==> config.mk <==
export PLATFORM = asap7
export DESIGN_NAME = mem_stage
export DESIGN_NICKNAME = d
export VERILOG_FILES = /design/src/rtl/mem_stage.sv
export SDC_FILE = /design/constraint.sdc
export NUM_CORES = 1
export LEC_CHECK = 0
export ABC_AREA = 1
export BUFFER_PORTS_ARGS = -buffer_cell BUFx2_ASAP7_75t_R
export CORE_MARGIN = 1
export CORE_UTILIZATION = 59
export CORNER = WC
export CTS_BUF_LIST = BUFx8_ASAP7_75t_R
export CTS_CLUSTER_DIAMETER = 20
export CTS_CLUSTER_SIZE = 16
export DETAILED_ROUTE_END_ITERATION = 12
export GPL_TIMING_DRIVEN = 1
export PLACE_DENSITY = 0.89
export SLEW_MARGIN = 20
export SYNTH_ARGS = -nofsm -noshare
export SYNTH_HDL_FRONTEND = slang
export SYNTH_SLANG_ARGS = --single-unit
export TNS_END_PERCENT = 20
==> constraint.sdc <==
# times in ps, capacitances in fF
create_clock -name clk -period 730 [get_ports clk]
set_clock_uncertainty 5 [all_clocks]
set_input_delay 0 -clock clk [delete_from_list [all_inputs] [get_ports clk]]
set_output_delay 0 -clock clk [all_outputs]
set_load 2 [all_outputs]
==> src/rtl/mem_stage.sv <==
// Memory-access stage: EX/MEM register, data-memory req/ack transaction with
// wait states and timeout, store/load alignment, and the MEM/WB register.
module mem_stage #(
  parameter int unsigned TIMEOUT_CYCLES = 255
) (
  input  logic        clk,
  input  logic        rst,
  input  logic        validE,
  input  logic [31:0] aluOutE,
  input  logic [31:0] writeDataE,
  input  logic [4:0]  writeRegAddrE,
  input  logic        regWriteE,
  input  logic        memToRegE,
  input  logic        memReadE,
  input  logic        memWriteE,
  input  logic [1:0]  memSizeE,
  input  logic        memSignedE,
  input  logic        flushM,
  output logic        stallM,
  output logic [31:0] aluOutM,
  output logic [4:0]  writeRegAddrM,
  output logic        regWriteM,
  output logic        memToRegM,
  output logic        dmem_req,
  output logic        dmem_we,
  output logic [31:0] dmem_addr,
  output logic [31:0] dmem_wdata,
  output logic [3:0]  dmem_be,
  input  logic        dmem_ack,
  input  logic [31:0] dmem_rdata,
  output logic        validW,
  output logic        regWriteW,
  output logic [4:0]  writeRegAddrW,
  output logic [31:0] resultW,
  output logic        excM,
  output logic [31:0] badAddrM
);

  localparam int unsigned WCNT_W = (TIMEOUT_CYCLES < 1) ? 1 : $clog2(TIMEOUT_CYCLES + 1);
  localparam logic [WCNT_W-1:0] WCNT_MAX = WCNT_W'(TIMEOUT_CYCLES);

  typedef struct packed {
    logic        valid;
    logic        reg_write;
    logic        mem_to_reg;
    logic        mem_read;
    logic        mem_write;
    logic [1:0]  mem_size;
    logic        mem_signed;
    logic [4:0]  rd;
    logic [31:0] alu_out;
    logic [31:0] wdata;
  } mreg_t;

  typedef struct packed {
    logic        valid;
    logic        reg_write;
    logic [4:0]  rd;
    logic [31:0] result;
  } wreg_t;

  typedef enum logic {
    ST_PASS   = 1'b0,
    ST_ACCESS = 1'b1
  } state_e;

  mreg_t             m_q, m_d;
  wreg_t             w_q, w_d;
  logic [WCNT_W-1:0] wcnt_q, wcnt_d;
  state_e            state;

  logic        is_mem;
  logic        misaligned;
  logic        timed_out;
  logic        req;
  logic        stall;
  logic        exc;
  logic [7:0]  load_byte;
  logic [15:0] load_half;
  logic [31:0] load_data;

  // State register: EX/MEM, MEM/WB and the wait counter.
  always_ff @(posedge clk) begin
    if (rst) begin
      m_q    <= '0;
      w_q    <= '0;
      wcnt_q <= '0;
    end else begin
      m_q    <= m_d;
      w_q    <= w_d;
      wcnt_q <= wcnt_d;
    end
  end

  // Next-state: the state is a pure function of the instruction sitting in M.
  always_comb begin
    is_mem = m_q.valid & (m_q.mem_read | m_q.mem_write);
    unique case (m_q.mem_size)
      2'b00:   misaligned = 1'b0;
      2'b01:   misaligned = m_q.alu_out[0];
      default: misaligned = |m_q.alu_out[1:0];
    endcase
    misaligned = misaligned & is_mem;
    state      = (is_mem && !misaligned) ? ST_ACCESS : ST_PASS;
  end

  // Handshake: a transfer completes on a cycle where dmem_req and dmem_ack are
  // both high; addr/we/wdata/be hold steady until then and ack without req is ignored.
  always_comb begin
    timed_out = (state == ST_ACCESS) && (wcnt_q == WCNT_MAX);
    req       = (state == ST_ACCESS) && !timed_out;
    stall     = req && !dmem_ack;
    exc       = misaligned || timed_out;
    wcnt_d    = stall ? wcnt_q + 1'b1 : '0;
  end

  always_comb begin
    load_byte = 8'h00;
    unique case (m_q.alu_out[1:0])
      2'd0: load_byte = dmem_rdata[7:0];
      2'd1: load_byte = dmem_rdata[15:8];
      2'd2: load_byte = dmem_rdata[23:16];
      2'd3: load_byte = dmem_rdata[31:24];
    endcase
    load_half = m_q.alu_out[1] ? dmem_rdata[31:16] : dmem_rdata[15:0];
    unique case (m_q.mem_size)
      2'b00:   load_data = {{24{m_q.mem_signed & load_byte[7]}}, load_byte};
      2'b01:   load_data = {{16{m_q.mem_signed & load_half[15]}}, load_half};
      default: load_data = dmem_rdata;
    endcase
  end

  // A flush or empty EX slot becomes a bubble; during a stall M simply holds.
  always_comb begin
    m_d = m_q;
    if (!stall) begin
      if (flushM || !validE) begin
        m_d = '0;
      end else begin
        m_d.valid      = 1'b1;
        m_d.reg_write  = regWriteE;
        m_d.mem_to_reg = memToRegE;
        m_d.mem_read   = memReadE;
        m_d.mem_write  = memWriteE;
        m_d.mem_size   = memSizeE;
        m_d.mem_signed = memSignedE;
        m_d.rd         = writeRegAddrE;
        m_d.alu_out    = aluOutE;
        m_d.wdata      = writeDataE;
      end
    end
  end

  // Faulting ops still retire into W so the slot stays in order, but never write.
  always_comb begin
    w_d = w_q;
    if (!stall) begin
      w_d.valid     = m_q.valid;
      w_d.reg_write = m_q.reg_write & ~exc;
      w_d.rd        = m_q.rd;
      w_d.result    = m_q.mem_to_reg ? load_data : m_q.alu_out;
    end
  end

  // Outputs.
  always_comb begin
    dmem_req   = req;
    dmem_we    = req & m_q.mem_write;
    dmem_addr  = req ? {m_q.alu_out[31:2], 2'b00} : 32'h0;
    dmem_wdata = 32'h0;
    dmem_be    = 4'b0000;
    if (req) begin
      unique case (m_q.mem_size)
        2'b00: begin
          dmem_wdata = {4{m_q.wdata[7:0]}};
          dmem_be    = 4'b0001 << m_q.alu_out[1:0];
        end
        2'b01: begin
          dmem_wdata = {2{m_q.wdata[15:0]}};
          dmem_be    = 4'b0011 << {m_q.alu_out[1], 1'b0};
        end
        default: begin
          dmem_wdata = m_q.wdata;
          dmem_be    = 4'b1111;
        end
      endcase
    end
    stallM        = stall;
    excM          = exc;
    badAddrM      = exc ? m_q.alu_out : 32'h0;
    aluOutM       = m_q.alu_out;
    writeRegAddrM = m_q.rd;
    regWriteM     = m_q.reg_write;
    memToRegM     = m_q.mem_to_reg;
    validW        = w_q.valid;
    regWriteW     = w_q.reg_write;
    writeRegAddrW = w_q.rd;
    resultW       = w_q.result;
  end

endmodule
==> asap7_excerpts/config.mk <==
# Excerpt of asap7/config.mk
# A value set with ?= is a default, which the design's own settings replace.
export DONT_USE_CELLS          = *x1p*_ASAP7* *xp*_ASAP7*
export DONT_USE_CELLS          += SDF* ICG*
export MIN_ROUTING_LAYER       ?= M2
export MIN_CLK_ROUTING_LAYER   ?= M4
export MAX_ROUTING_LAYER       ?= M7
==> asap7_excerpts/tech.lef <==
# Excerpt of asap7/lef/asap7_tech_1x_201209.lef
LAYER M2
  TYPE ROUTING ;
  DIRECTION HORIZONTAL ;
  WIDTH 0.018 ;
  PITCH 0.045 0.036 ;
END M2
LAYER M3
  TYPE ROUTING ;
  DIRECTION VERTICAL ;
  PITCH 0.036 ;
  WIDTH 0.018 ;
END M3
LAYER M4
  TYPE ROUTING ;
  DIRECTION HORIZONTAL ;
  PITCH 0.048 ;
  WIDTH 0.024 ;
END M4
LAYER M5
  TYPE ROUTING ;
  DIRECTION VERTICAL ;
  PITCH 0.048 ;
  WIDTH 0.024 ;
END M5
LAYER M6
  TYPE ROUTING ;
  DIRECTION HORIZONTAL ;
  PITCH 0.064 ;
  WIDTH 0.032 ;
END M6
LAYER M7
  TYPE ROUTING ;
  DIRECTION VERTICAL ;
  PITCH 0.064 ;
  WIDTH 0.032 ;
  TYPE ROUTING ;
  DIRECTION VERTICAL ;
END M7
# Excerpt of asap7/lef/asap7sc7p5t_28_R_1x_220121a.lef
SITE asap7sc7p5t
  CLASS CORE ;
  SIZE 0.054 BY 0.270 ;
END asap7sc7p5t
==> asap7_excerpts/setRC.tcl <==
# Excerpt of asap7/setRC.tcl
# kohm/um and fF/um, for estimates until the routed wires are extracted.
set_layer_rc -layer M2 -resistance 4.62311E-02 -capacitance 1.84542E-01
set_layer_rc -layer M3 -resistance 3.63251E-02 -capacitance 1.53955E-01
set_layer_rc -layer M4 -resistance 2.03083E-02 -capacitance 1.89434E-01
set_layer_rc -layer M5 -resistance 1.93005E-02 -capacitance 1.71593E-01
set_layer_rc -layer M6 -resistance 1.18619E-02 -capacitance 1.76146E-01
set_layer_rc -layer M7 -resistance 1.25311E-02 -capacitance 1.47030E-01
set_wire_rc -signal -resistance 3.23151E-02 -capacitance 1.73323E-01
set_wire_rc -clock -resistance 5.13971E-02 -capacitance 1.44549E-01
==> asap7_excerpts/cells.lib <==
/* An excerpt, not the whole library; the values are those that the flow read. It holds, for a
   selection of cell families, the type with the most total area after synthesis of the first run.
   Some cells of the worst setup path after synthesis of the first run are included. Some of that
   path's arcs have their delay table, with only the index points near the path's slews and loads.
   Further tables are examples, with their first few index points only. All files have the units and
   conditions of the first. Other cells, attributes and tables are omitted. */
/* asap7/lib/NLDM/asap7sc7p5t_AO_RVT_SS_nldm_211120.lib.gz */
library (asap7sc7p5t_AO_RVT_SS_nldm_211120) {
  delay_model : table_lookup;
  capacitive_load_unit (1,ff);
  leakage_power_unit : "1pW";
  time_unit : "1ps";
  voltage_unit : "1V";
  nom_temperature : 100;
  nom_voltage : 0.63;
  operating_conditions (PVT_0P63V_100C) {
    process : 1;
    temperature : 100;
    voltage : 0.63;
  }
  cell (AOI21x1_ASAP7_75t_R) {
    area : 0.11664;
    leakage_power () {
      value : 1808.77;
    }
    pin (Y) {
      direction : output;
      function : "(!A1 * !B) + (!A2 * !B)";
      max_capacitance : 23.04;
    }
    pin (A1) {
      direction : input;
      capacitance : 1.02945;
      rise_capacitance : 1.02081;
      fall_capacitance : 1.02945;
    }
    pin (A2) {
      direction : input;
      capacitance : 0.885352;
      rise_capacitance : 0.885352;
      fall_capacitance : 0.883103;
    }
    pin (B) {
      direction : input;
      capacitance : 1.06635;
      rise_capacitance : 1.06635;
      fall_capacitance : 1.06424;
    }
  }
}
/* asap7/lib/NLDM/asap7sc7p5t_INVBUF_RVT_SS_nldm_220122.lib.gz */
library (asap7sc7p5t_INVBUF_RVT_SS_nldm_211120) {
  lu_table_template (delay_template_7x7_x1) {
    variable_1 : input_net_transition;
    variable_2 : total_output_net_capacitance;
  }
  cell (BUFx6f_ASAP7_75t_R) {
    area : 0.1458;
    pin (Y) {
      direction : output;
      function : "A";
      max_capacitance : 184.32;
      timing () {
        related_pin : "A";
        timing_sense : positive_unate;
        timing_type : combinational;
        cell_rise (delay_template_7x7_x1) {
          index_1 ("20, 40, 80");
          index_2 ("5.76, 11.52, 23.04, 46.08");
          values ( \
            "29.8465, 36.5101, 49.2132, 74.2049", \
            "36.4116, 43.1712, 55.8653, 80.8319", \
            "45.89, 52.7456, 65.4894, 90.5078" \
          );
        }
      }
    }
    pin (A) {
      direction : input;
      capacitance : 1.11924;
      rise_capacitance : 1.11924;
      fall_capacitance : 1.11802;
    }
  }
}
/* asap7/lib/NLDM/asap7sc7p5t_SEQ_RVT_SS_nldm_220123.lib */
library (asap7sc7p5t_SEQ_RVT_SS_nldm_220123) {
  lu_table_template (delay_template_7x7) {
    variable_1 : input_net_transition;
    variable_2 : total_output_net_capacitance;
  }
  power_lut_template (passive_power_template_7x1) {
    variable_1 : input_transition_time;
  }
  cell (DFFHQNx1_ASAP7_75t_R) {
    area : 0.2916;
    leakage_power () {
      value : 3148.24;
    }
    pin (QN) {
      direction : output;
      function : "IQN";
      max_capacitance : 46.08;
      timing () {
        related_pin : "CLK";
        timing_sense : non_unate;
        timing_type : rising_edge;
        cell_rise (delay_template_7x7) {
          index_1 ("5, 10");
          index_2 ("0.72, 1.44, 2.88");
          values ( \
            "68.8935, 76.5347, 89.0468", \
            "70.7005, 78.3365, 90.8545" \
          );
        }
      }
    }
    pin (CLK) {
      direction : input;
      capacitance : 0.446638;
      rise_capacitance : 0.446567;
      fall_capacitance : 0.446638;
      internal_power () {
        when : "(!D * !QN)";
        fall_power (passive_power_template_7x1) {
          index_1 ("5, 10, 20");
          values ( \
            "0.451302, 0.449199, 0.445102" \
          );
        }
      }
    }
    pin (D) {
      direction : input;
      capacitance : 0.524726;
      rise_capacitance : 0.524726;
      fall_capacitance : 0.518657;
    }
    ff (IQN,IQNN) {
      clocked_on : "CLK";
      next_state : "!D";
    }
  }
}
/* asap7/lib/NLDM/asap7sc7p5t_SIMPLE_RVT_SS_nldm_211120.lib.gz */
library (asap7sc7p5t_SIMPLE_RVT_SS_nldm_211120) {
  lu_table_template (delay_template_7x7_x1) {
    variable_1 : input_net_transition;
    variable_2 : total_output_net_capacitance;
  }
  power_lut_template (power_template_7x7_x1) {
    variable_1 : input_transition_time;
    variable_2 : total_output_net_capacitance;
  }
  cell (NAND2x1_ASAP7_75t_R) {
    area : 0.08748;
    leakage_power () {
      value : 1019.9;
    }
    pin (Y) {
      direction : output;
      function : "(!A) + (!B)";
      max_capacitance : 46.08;
      timing () {
        related_pin : "A";
        timing_sense : negative_unate;
        timing_type : combinational;
        cell_rise (delay_template_7x7_x1) {
          index_1 ("10, 20, 40");
          index_2 ("0.72, 1.44");
          values ( \
            "16.7544, 21.5823", \
            "20.3222, 25.1208", \
            "27.0473, 32.5429" \
          );
        }
      }
      internal_power () {
        related_pin : "B";
        rise_power (power_template_7x7_x1) {
          index_1 ("5, 10");
          index_2 ("0.72, 1.44, 2.88");
          values ( \
            "0.154834, 0.159677, 0.1632", \
            "0.148475, 0.154539, 0.158739" \
          );
        }
      }
    }
    pin (A) {
      direction : input;
      capacitance : 0.924899;
      rise_capacitance : 0.924899;
      fall_capacitance : 0.89242;
    }
    pin (B) {
      direction : input;
      capacitance : 0.924444;
      rise_capacitance : 0.924352;
      fall_capacitance : 0.924444;
    }
  }
  cell (NAND3x1_ASAP7_75t_R) {
    area : 0.16038;
    pin (Y) {
      direction : output;
      function : "(!A) + (!B) + (!C)";
      max_capacitance : 46.08;
      timing () {
        related_pin : "A";
        timing_sense : negative_unate;
        timing_type : combinational;
        cell_rise (delay_template_7x7_x1) {
          index_1 ("20, 40, 80");
          index_2 ("2.88, 5.76");
          values ( \
            "33.9947, 52.8632", \
            "41.0953, 60.2667", \
            "54.8731, 74.7559" \
          );
        }
        cell_fall (delay_template_7x7_x1) {
          index_1 ("20, 40");
          index_2 ("0.72, 1.44, 2.88");
          values ( \
            "14.2021, 17.6987, 23.9396", \
            "17.8964, 22.6275, 30.3172" \
          );
        }
      }
    }
    pin (A) {
      direction : input;
      capacitance : 1.2053;
      rise_capacitance : 1.2042;
      fall_capacitance : 1.2053;
    }
    pin (B) {
      direction : input;
      capacitance : 1.17111;
      rise_capacitance : 1.17111;
      fall_capacitance : 1.12726;
    }
    pin (C) {
      direction : input;
      capacitance : 1.11928;
      rise_capacitance : 1.11928;
      fall_capacitance : 1.06684;
    }
  }
  cell (NOR2x1_ASAP7_75t_R) {
    area : 0.08748;
    leakage_power () {
      value : 1352.53;
    }
    pin (Y) {
      direction : output;
      function : "(!A * !B)";
      max_capacitance : 46.08;
    }
    pin (A) {
      direction : input;
      capacitance : 0.940205;
      rise_capacitance : 0.913092;
      fall_capacitance : 0.940205;
    }
    pin (B) {
      direction : input;
      capacitance : 0.955654;
      rise_capacitance : 0.955654;
      fall_capacitance : 0.953931;
    }
  }
  cell (NOR2x2_ASAP7_75t_R) {
    area : 0.1458;
    pin (Y) {
      direction : output;
      function : "(!A * !B)";
      max_capacitance : 92.16;
      timing () {
        related_pin : "A";
        timing_sense : negative_unate;
        timing_type : combinational;
        cell_fall (delay_template_7x7_x1) {
          index_1 ("40, 80");
          index_2 ("2.88, 5.76");
          values ( \
            "28.217, 35.8655", \
            "38.6908, 49.063" \
          );
        }
      }
    }
    pin (A) {
      direction : input;
      capacitance : 1.81013;
      rise_capacitance : 1.75854;
      fall_capacitance : 1.81013;
    }
    pin (B) {
      direction : input;
      capacitance : 1.92722;
      rise_capacitance : 1.92722;
      fall_capacitance : 1.9247;
    }
  }
}
# --- Cells and area after synthesis of the first run, for the excerpt's cell types ---
synth_cell_usage:
  columns: ["cell", "count", "area_um2"]
  rows:
  - ["DFFHQNx1", 124, 36.158]
  - ["NAND2x1", 229, 20.033]
  - ["AOI21x1", 125, 14.580]
  - ["NOR2x1", 110, 9.623]
  - ["NAND3x1", 17, 2.726]
  - ["BUFx6f", 7, 1.021]
  - ["NOR2x2", 3, 0.437]
  - ["other types (21)", 527, 44.279]
  - ["all cells", 1142, 128.858]

# --- Cell delays on the worst setup path before layout of the first run ---
# OpenSTA, ideal clock, no wires.
synth_launch:
  kind: "reg-to-reg"
  launch_clk_at_ps: 0.0
synth_arcs:
  columns: ["cell", "arc", "edges", "in_slew_ps", "load_fF", "cell_delay_ps"]
  rows:
  - ["DFFHQNx1", "CLK -> QN", "rise -> rise", 0.0, 2.72, 85.8]
  - ["NOR2x2", "A -> Y", "rise -> fall", 56.6, 4.28, 36.8]
  - ["NAND3x1", "A -> Y", "fall -> rise", 38.4, 3.20, 42.7]
  - ["NOR2x2", "A -> Y", "rise -> fall", 65.8, 5.30, 42.9]
  - ["NOR3x2", "A -> Y", "fall -> rise", 45.1, 7.08, 43.3]
  - ["BUFx6f", "A -> Y", "rise -> rise", 66.7, 9.75, 47.5]
  - ["BUFx6f", "A -> Y", "rise -> rise", 30.6, 11.76, 40.3]
  - ["NAND3x1", "A -> Y", "rise -> fall", 34.1, 0.89, 17.8]
  - ["NAND2x1", "A -> Y", "fall -> rise", 24.2, 0.52, 20.4]
synth_capture:
  arrival_ps: 377.5
  required_ps: 695.0
  path_slack_ps: 317.5

==> results of run 1 <==
logic make-up after synthesis:
kind of cell	share of synthesized area
buffers and inverters	0.135
AO/OA/AOI/OAI	0.214
flip-flops	0.281
other	0.000339
AND/OR/NAND/NOR	0.369
cells in the final DEF, fill, tap and decap left out, drive strengths merged:
cell type,count
AO221,4
AND2,75
NOR3,5
OA211,3
AO21,25
NOR2,113
OAI21,51
AO22,4
NAND3,17
INV,144
TIELO,2
OR2,1
OA21,11
BUF,558
DFFHQN,124
AND3,77
NAND2,231
AOI21,125
AOI22,16
OR3,2
worst register-to-register path: cells and delay by family (launching register included):
kind | cells | stage delay, ps
flops | 1 | 96
simple gates | 5 | 293
compound gates | 1 | 22
buf+inv | 2 | 142
layer usage:
metal | vias to the layer above | global-route usage | routed length, µm | part of all wire
M2 | 6005 | 0.321 | 1120 | 0.30
M7 | - | 0 | 0 | 0
M1 | 4413 | - | - | -
M4 | 221 | 0.0587 | 552 | 0.15
M5 | 4 | 0.0464 | 176 | 0.048
M6 | 0 | 0 | 0 | 0
M3 | 1033 | 0.326 | 1830 | 0.50
state kept, by name (all words and copies together) (netlist names):
name / flops
regWriteM: 1
memToRegM: 1
wcnt_q: 8
validW: 1
resultW: 32
m_q: 38
writeRegAddrM: 5
regWriteW: 1
writeRegAddrW: 5
aluOutM: 32
power breakdown:
| part | internal [µW] | total, µW | switching [µW] | leakage (µW) |
|---|---|---|---|---|
| clock | 76.9 | 142 | 65.4 | 0.0784 |
| combinational | 33.6 | 73.7 | 38.2 | 1.87 |
| sequential | 163 | 166 | 2.51 | 0.322 |
| total | 274 | 382 | 106 | 2.27 |
per-stage QoR:
stage | std cells | hold slack (ps) | utilization
after CTS | 1691 | 0.255 | 0.765
after global placement | 1439 | 59.6 | 0.669
final | 1696 | -0.743 | 0.770
after detailed placement | 1441 | 60.5 | 0.670
after floorplan | 1143 | 29.0 | -
after global routing | 1696 | 0.626 | 0.770
worst paths after layout:
| path | slack, ps | depth (start not counted) | from | end |
|---|---|---|---|---|
| max | 140 | 8 | m_q[71] | dmem_wdata[24] |
| min reg2reg | 94 | 3 | regWriteW | regWriteW |
| max reg2reg | 153 | 8 | wcnt_q[0] | aluOutM[12] |
| min | -0.7 | 6 | dmem_rdata[30] | resultW[30] |
layout make-up:
class | instances | area, µm²
clock buffer | 20 | 3.50
sequential | 124 | 36.2
inverter | 132 | 5.88
multi-input combinational | 760 | 75.2
tap | 108 | 3.15
timing repair buffer | 538 | 40.5
fill | 900 | 49.5
clock inverter | 12 | 0.860
tie | 2 | 0.0875
==> impl_metrics.toml, run 1 <==
[timing]
report.final.hold_viol_count = 1
whs_ps = -0.743
tns_ps = 0
period_share = 0.809
timing.final.ws_setup_ps = 140
period_needed_ps = 590
fmax_ghz = 1.69
slew_headroom = 0.163
worstMarginPinSlew_ps = 268
setup_violations = 0
slew_viol_final = 0
rsz0062_at_grt = "no"

[critical_path]
path_cells = "OA21x2, OAI21x1, NOR2x2, BUFx3, BUFx12f, BUFx12f, AND2x2, BUFx2"
path_max_fanout = 30
cp.buffers_inverters = 4
path_class = "reg -> out"
crit_required_ps = 725
crit_top_cell = "BUFx12f"
worst_setup_path_end_kind = "output pin"
critical_path.startpoint_type = "flip-flop"
critPathSlowestCell = "DFFHQNx2"
slowest_delay_ps = 130
arrival_ps = 585
cpLargestDelayFamily = "buffers and inverters"

[floorplan]
pin_count = 295
core-area_um2 = 215
core.rowCount = 54
initial_core_util = 0.600
die-area_um2 = 282
die_w_um = 16.8
dieHeight_um = 16.8

[power_and_ir_drop]
p_leak_uw = 2.27
power_uw = 382
ir_worst_vdd_mv = 1.51
power_density_mw_per_mm2 = 2310

[cts]
htreeDepth = 4
cts_buffer_depth = 2
cts_inserted_buffers = 17
cts_root_buffer = "BUFx8"
hold_buffers = 218
clk_pin_slew_worst_paths_ps = 22
cts_repair_resize_count = 0
cts_sinks = 124
insertion_delay_ps = 92
post_cts.repair.setup_buffers = 0
tritoncts = "built"

[routing]
ant_nets = 0
route.vias.total = 11700
wl_per_cell_um = 2.17
wl_um = 3680
drc_errors = 0
vias_per_cell = 6.88
drtPass1Iterations = 4
drtIter0Drc = 212

[yosys]
async_flop_share = 0
synthTopCellsByCount = "NAND2x1, INVx1, AOI21x1"
synth-main-ff-cell = "DFFHQNx1"
yosysWarnings = 1
syn_area_per_cell_um2 = 0.113
synth_top_area_frac = 0.281
synthCells = 1142
yosysTopAreaCell = "DFFHQNx1"
synth.ff_latch_count = 124
ys_seq_area_frac = 0.281
ys_types = 28
synth_area_um2 = 129
synth.most_common_cell = "NAND2x1"
synthTopCellsByArea = "DFFHQNx1, NAND2x1, AOI21x1"

[placement]
io_buffers = 292
hpwl_um = 2390
routabilityCongestion = 0.570
placed_cell_area_um2 = 144
place_ws_ps = 199

[global_routing]
overflow = 0
grt.total_usage = 0.155
grt_pass1_vias = 11100
grt_first_pass_wirelength_um = 5590
grt_start_max_net_pins = 69

[status]
status = "finished, violations left"
violations = "hold timing"

[layout]
drive_above_1_share = 0.423
nets = 1688
syn2layout_area_growth_pct = 28.4
insertedDiodeCount = 0
design_area_um2 = 165

[worst_hold_path]
hold_class = "in -> reg"

[flow_run]
drv_cap = 0
(Power assumes the default switching activity.)
==> run 2, diff against run 1 <==
CORE_UTILIZATION = 50   (was 59)
PLACE_DENSITY = 0.81   (was 0.89)
clock period = 470 ps   (was 730 ps; I/O delays follow)
==> impl_metrics.toml, run 2 (same netlist as run 1, synthesis figures left out) <==
[cts]
cts_inserted_buffers = 17
htreeDepth = 4
cts_sinks = 124
insertion_delay_ps = 90
clk_pin_slew_worst_paths_ps = 23
cts_root_buffer = "BUFx8"
tritoncts = "built"
cts_buffer_depth = 2

[global_routing]
grt_start_max_net_pins = 57
grt.total_usage = 0.133
overflow = 0
grt_first_pass_wirelength_um = 5530
grt_pass1_vias = 10900

[power_and_ir_drop]
p_leak_uw = 2.45
power_density_mw_per_mm2 = 3470
power_uw = 591
ir_worst_vdd_mv = 1.89

[timing]
slew_viol_final = 0
period_share = 1.03
timing.final.ws_setup_ps = -15.5
worstMarginPinSlew_ps = 210
report.final.hold_viol_count = 0
slew_headroom = 0.344
period_needed_ps = 485
fmax_ghz = 2.06
rsz0062_at_grt = "yes"
setup_violations = 47

[status]
status = "finished, violations left"
violations = "setup timing"

[placement]
io_buffers = 292
hpwl_um = 2520
place_ws_ps = 16.7
routabilityCongestion = 0.625

[critical_path]
path_max_fanout = 18
arrival_ps = 480
cpLargestDelayFamily = "buffers and inverters"
worst_setup_path_end_kind = "output pin"
cp.buffers_inverters = 3
reg2reg_from = "wcnt_q[0]"
path_cells = "BUFx12f, NAND2x2, BUFx6f, NOR2x1, AO221x1, AND2x4, BUFx2"
crit_required_ps = 465
critPathSlowestCell = "DFFHQNx2"
slowest_delay_ps = 116
critical_path.startpoint_type = "flip-flop"
critPathLaunch = "m_q[71]"
path_class = "reg -> out"

[floorplan]
pin_count = 295
dieHeight_um = 18.1
die_w_um = 18.1
core-area_um2 = 255
initial_core_util = 0.506
die-area_um2 = 326
core.rowCount = 59

[routing]
vias_per_cell = 6.70
drtIter0Drc = 156
ant_nets = 0
drtPass1Iterations = 4
route.vias.total = 11600
drc_errors = 0
wl_um = 3680
wl_per_cell_um = 2.12

[layout]
final_cell_mix = "BUFx2, NAND2x1, INVx1"
drive_above_1_share = 0.435
top_register = "m_q"
insertedDiodeCount = 0
fin_util = 0.670
layout_commonest_cell = "BUFx2"
fillerInstances = 1242
largest_reg_flops = 38
syn2layout_area_growth_pct = 32.3
nets = 1714

[worst_hold_path]
worstHoldStart = "dmem_rdata[30]"
hold_class = "in -> reg"

[flow_run]
drv_cap = 0
[run 2: changes by cell type in the layout (fill, tap and decap cells not counted), moves of 3 or more]
cell,before,now
BUFx6f,4,18
BUFx3,4,40
INVx2,6,3
BUFx12f,4,7
INVx5,0,3
BUFx2,521,492
[run 2: what timing repair did]
| item | CTS | global route |
|---|---|---|
| setup endpoints to repair | 91 | 172 |
| cloned | 4 | 2 |
| setup buffers | 11 | 3 |
| hold buffers | 203 | 0 |
| pin swaps | 5 | 2 |
| hold endpoints to repair | 107 | 0 |
[run 2: cell type report]
cell class              count  area [µm²]  area share
multi-input cells         760        75.6       0.443
repair buffers            564        45.0       0.264
flip-flops and latches    124        36.2       0.212
inverters                 132        5.90      0.0346
well taps                 118        3.44      0.0202
clock buffers              18        3.15      0.0185
clock inverters            13        1.15     0.00676
tie cells                   2      0.0875    0.000513
[run 2: per-layer routing]
metal / share of wire / global-route usage / up-vias / wire length, µm
M1: - / - / 4463 / -
M2: 0.32 / 0.286 / 6009 / 1180
M3: 0.50 / 0.274 / 910 / 1830
M4: 0.13 / 0.0442 / 211 / 488
M5: 0.050 / 0.0431 / 4 / 182
M6: 0 / 0 / 0 / 0
M7: 0 / 0 / - / 0
[run 2: worst register-to-register path: cells and delay by family (launching register included)]
family | cells | stage delay (ps)
AOI/OAI and AO/OA | 1 | 18
and+or+nand+nor | 5 | 167
DFF | 1 | 93
buffers and inverters | 4 | 172
[run 2: worst paths after layout]
check / end / slack (ps) / depth (start not counted)
max: dmem_wdata[25] / -15 / 7
min: resultW[30] / 4 / 6
max reg2reg: m_q[73] / -2 / 10
min reg2reg: regWriteW / 95 / 3
[run 2: where the power goes]
| part | leakage [µW] | total [µW] | internal (µW) | switching (µW) |
|---|---|---|---|---|
| clock network | 0.0781 | 219 | 112 | 107 |
| logic | 2.05 | 115 | 52.9 | 59.5 |
| registers | 0.322 | 257 | 254 | 3.40 |
| total | 2.45 | 591 | 419 | 170 |
[run 2: per-stage QoR]
stage / hold slack (ps) / cells / TNS, ps / area [µm²]
finish: 3.72 / 1731 / -173 / 171
CTS: 1.22 / 1726 / -56.3 / 169
detailed placement: 60.4 / 1477 / 0 / 147
floorplan: 29.0 / 1143 / 0 / 129
global placement: 59.8 / 1477 / 0 / 147
global route: 1.77 / 1731 / -1774 / 171
==> run 3, diff against run 2 <==
ABC_AREA = unset   (was 1)
CORE_UTILIZATION = 48   (was 50)
HOLD_SLACK_MARGIN = 5.0   (was unset)
PLACE_DENSITY = 0.8   (was 0.81)
==> impl_metrics.toml, run 3 <==
[floorplan]
initial_core_util = 0.486
dieHeight_um = 17.3
die-area_um2 = 298
core-area_um2 = 230
pin_count = 295
die_w_um = 17.3
core.rowCount = 56

[cts]
tritoncts = "built"
clk_pin_slew_worst_paths_ps = 23
cts_inserted_buffers = 17
cts_root_buffer = "BUFx8"
htreeDepth = 4
cts_sinks = 124
cts_buffer_depth = 2
insertion_delay_ps = 91

[routing]
drc_errors = 0
m4WireLength_um = 466
wl_per_cell_um = 2.25
drtIter0Drc = 284
wl_um = 3350
ant_nets = 0
wl_m2_um = 1100
routed-wl-m3_um = 1610
drtPass1Iterations = 7
route.vias.total = 10600
vias_per_cell = 7.13

[global_routing]
overflow = 0
grt_pass1_vias = 9584
grt.total_usage = 0.132
grt_first_pass_wirelength_um = 5020
grt_start_max_net_pins = 63

[yosys]
async_flop_share = 0
synth_adder_area_share = 0
syn_area_per_cell_um2 = 0.114
synth_top_area_frac = 0.323
ys_seq_area_frac = 0.323
synth_compound_area_frac = 0.262
synthCells = 977
synth_simple_gate_area_frac = 0.249
synth_area_um2 = 112
synthTopCellsByCount = "AND3x1, BUFx2, OA21x2"
synthTopCellsByArea = "DFFHQNx1, AND3x1, OA21x2"
synth-main-ff-cell = "DFFHQNx1"
yosysWarnings = 1
synth.most_common_cell = "AND3x1"
synth_xor_xnor_area_share = 0.00287
synth_comb_area_leader = "compound AO/OA/AOI/OAI gates"
synth.ff_latch_count = 124
ys_types = 31
yosysTopAreaCell = "DFFHQNx1"

[layout]
syn2layout_area_growth_pct = 33.2
largest_reg_flops = 38
final_cell_mix = "BUFx2, AND3x1, OA21x2"
layout_commonest_cell = "BUFx2"
nets = 1479
design_area_um2 = 149
insertedDiodeCount = 0
top_register = "m_q"
drive_above_1_share = 0.561

[critical_path]
worst_setup_path_end_kind = "output pin"
crit_required_ps = 465
path_class = "reg -> out"
ff2ff_setup_slack_ps = 19
critical_path.startpoint_type = "flip-flop"
path_max_fanout = 9
arrival_ps = 501

[worst_hold_path]
hold_class = "in -> reg"

[flow_run]
drv_cap = 0

[power_and_ir_drop]
power_density_mw_per_mm2 = 3900
ir_worst_vdd_mv = 2.00
power_uw = 580
p_leak_uw = 2.27

[timing]
whs_ps = 7.29
fmax_ghz = 1.97
setup_violations = 99
slew_headroom = 0.489
report.final.hold_viol_count = 0
period_needed_ps = 506
period_share = 1.08
worstMarginPinSlew_ps = 163
rsz0062_at_grt = "yes"
timing.final.ws_setup_ps = -36.3
slew_viol_final = 0

[placement]
place_ws_ps = 29.2
hpwl_um = 2300
routabilityCongestion = 0.577
placed_cell_area_um2 = 127
io_buffers = 292

[status]
status = "finished, violations left"
violations = "setup timing"
-- run 3: cell type report --
class                           count  area [µm²]
Clock buffer                       20        3.50
Clock inverter                     12        1.09
Fill cell                        1149        81.2
Inverter                          111        5.03
Multi-Input combinational cell    578        57.6
Sequential cell                   124        36.2
Tap cell                          112        3.27
Tie cell                            2      0.0875
Timing Repair Buffer              530        42.1
Timing Repair inverter              2       0.131
-- run 3: worst max-delay path: stages, from the launching register on --
cell and delay, ps:
DFFHQNx1 80, OR4x1 67, OA211x2 61, BUFx6f 37
NAND2x2 36, INVx3 32, OA211x2 64, BUFx6f 30
-- run 3: cells by family (layout without fill, tap and decap cells) --
kind of cell	Yosys count	count (layout)
compound gates	260	260
xor+xnor	2	2
buf+inv	274	675
flops	124	124
other cells	1	2
simple gates	316	316
-- run 3: metrics by stage --
step / cells / setup TNS, ps / util
2_1_floorplan: 978 / 0 / -
4_1_cts: 1485 / -1784 / 0.644
3_3_place_gp: 1261 / 0 / 0.553
5_1_grt: 1491 / -3076 / 0.647
3_5_place_dp: 1261 / 0 / 0.553
6_report: 1491 / -1797 / 0.647
-- run 3: routing by layer --
metal,global-route usage,vias up,part of all wire
M1,-,4042,-
M2,0.297,5467,0.33
M3,0.264,939,0.48
M4,0.0402,188,0.14
M5,0.0420,0,0.050
M6,0,0,0
M7,0,-,0
-- run 3: power breakdown --
group | switching [µW] | internal, µW | leakage, µW | total [µW]
Clock | 107 | 123 | 0.0840 | 230
Combinational | 40.0 | 50.6 | 1.87 | 92.5
Sequential | 4.02 | 254 | 0.322 | 258
-- run 3: worst paths after layout --
path / from / end / depth (start not counted)
setup / recovery: wcnt_q[3] / dmem_wdata[22] / 7
hold / removal: dmem_rdata[20] / resultW[20] / 4
hold reg to reg: wcnt_q[7] / wcnt_q[7] / 1
setup reg to reg: wcnt_q[3] / aluOutM[25] / 6
-- run 3: timing repair --
action	4_1_cts	5_1_grt
endpoints found under the hold margin	100	5
pin swaps	4	15
hold buffers	184	5
endpoints found under the setup margin	102	98
resized for setup	85	10
cloned	2	0
setup buffers	6	1
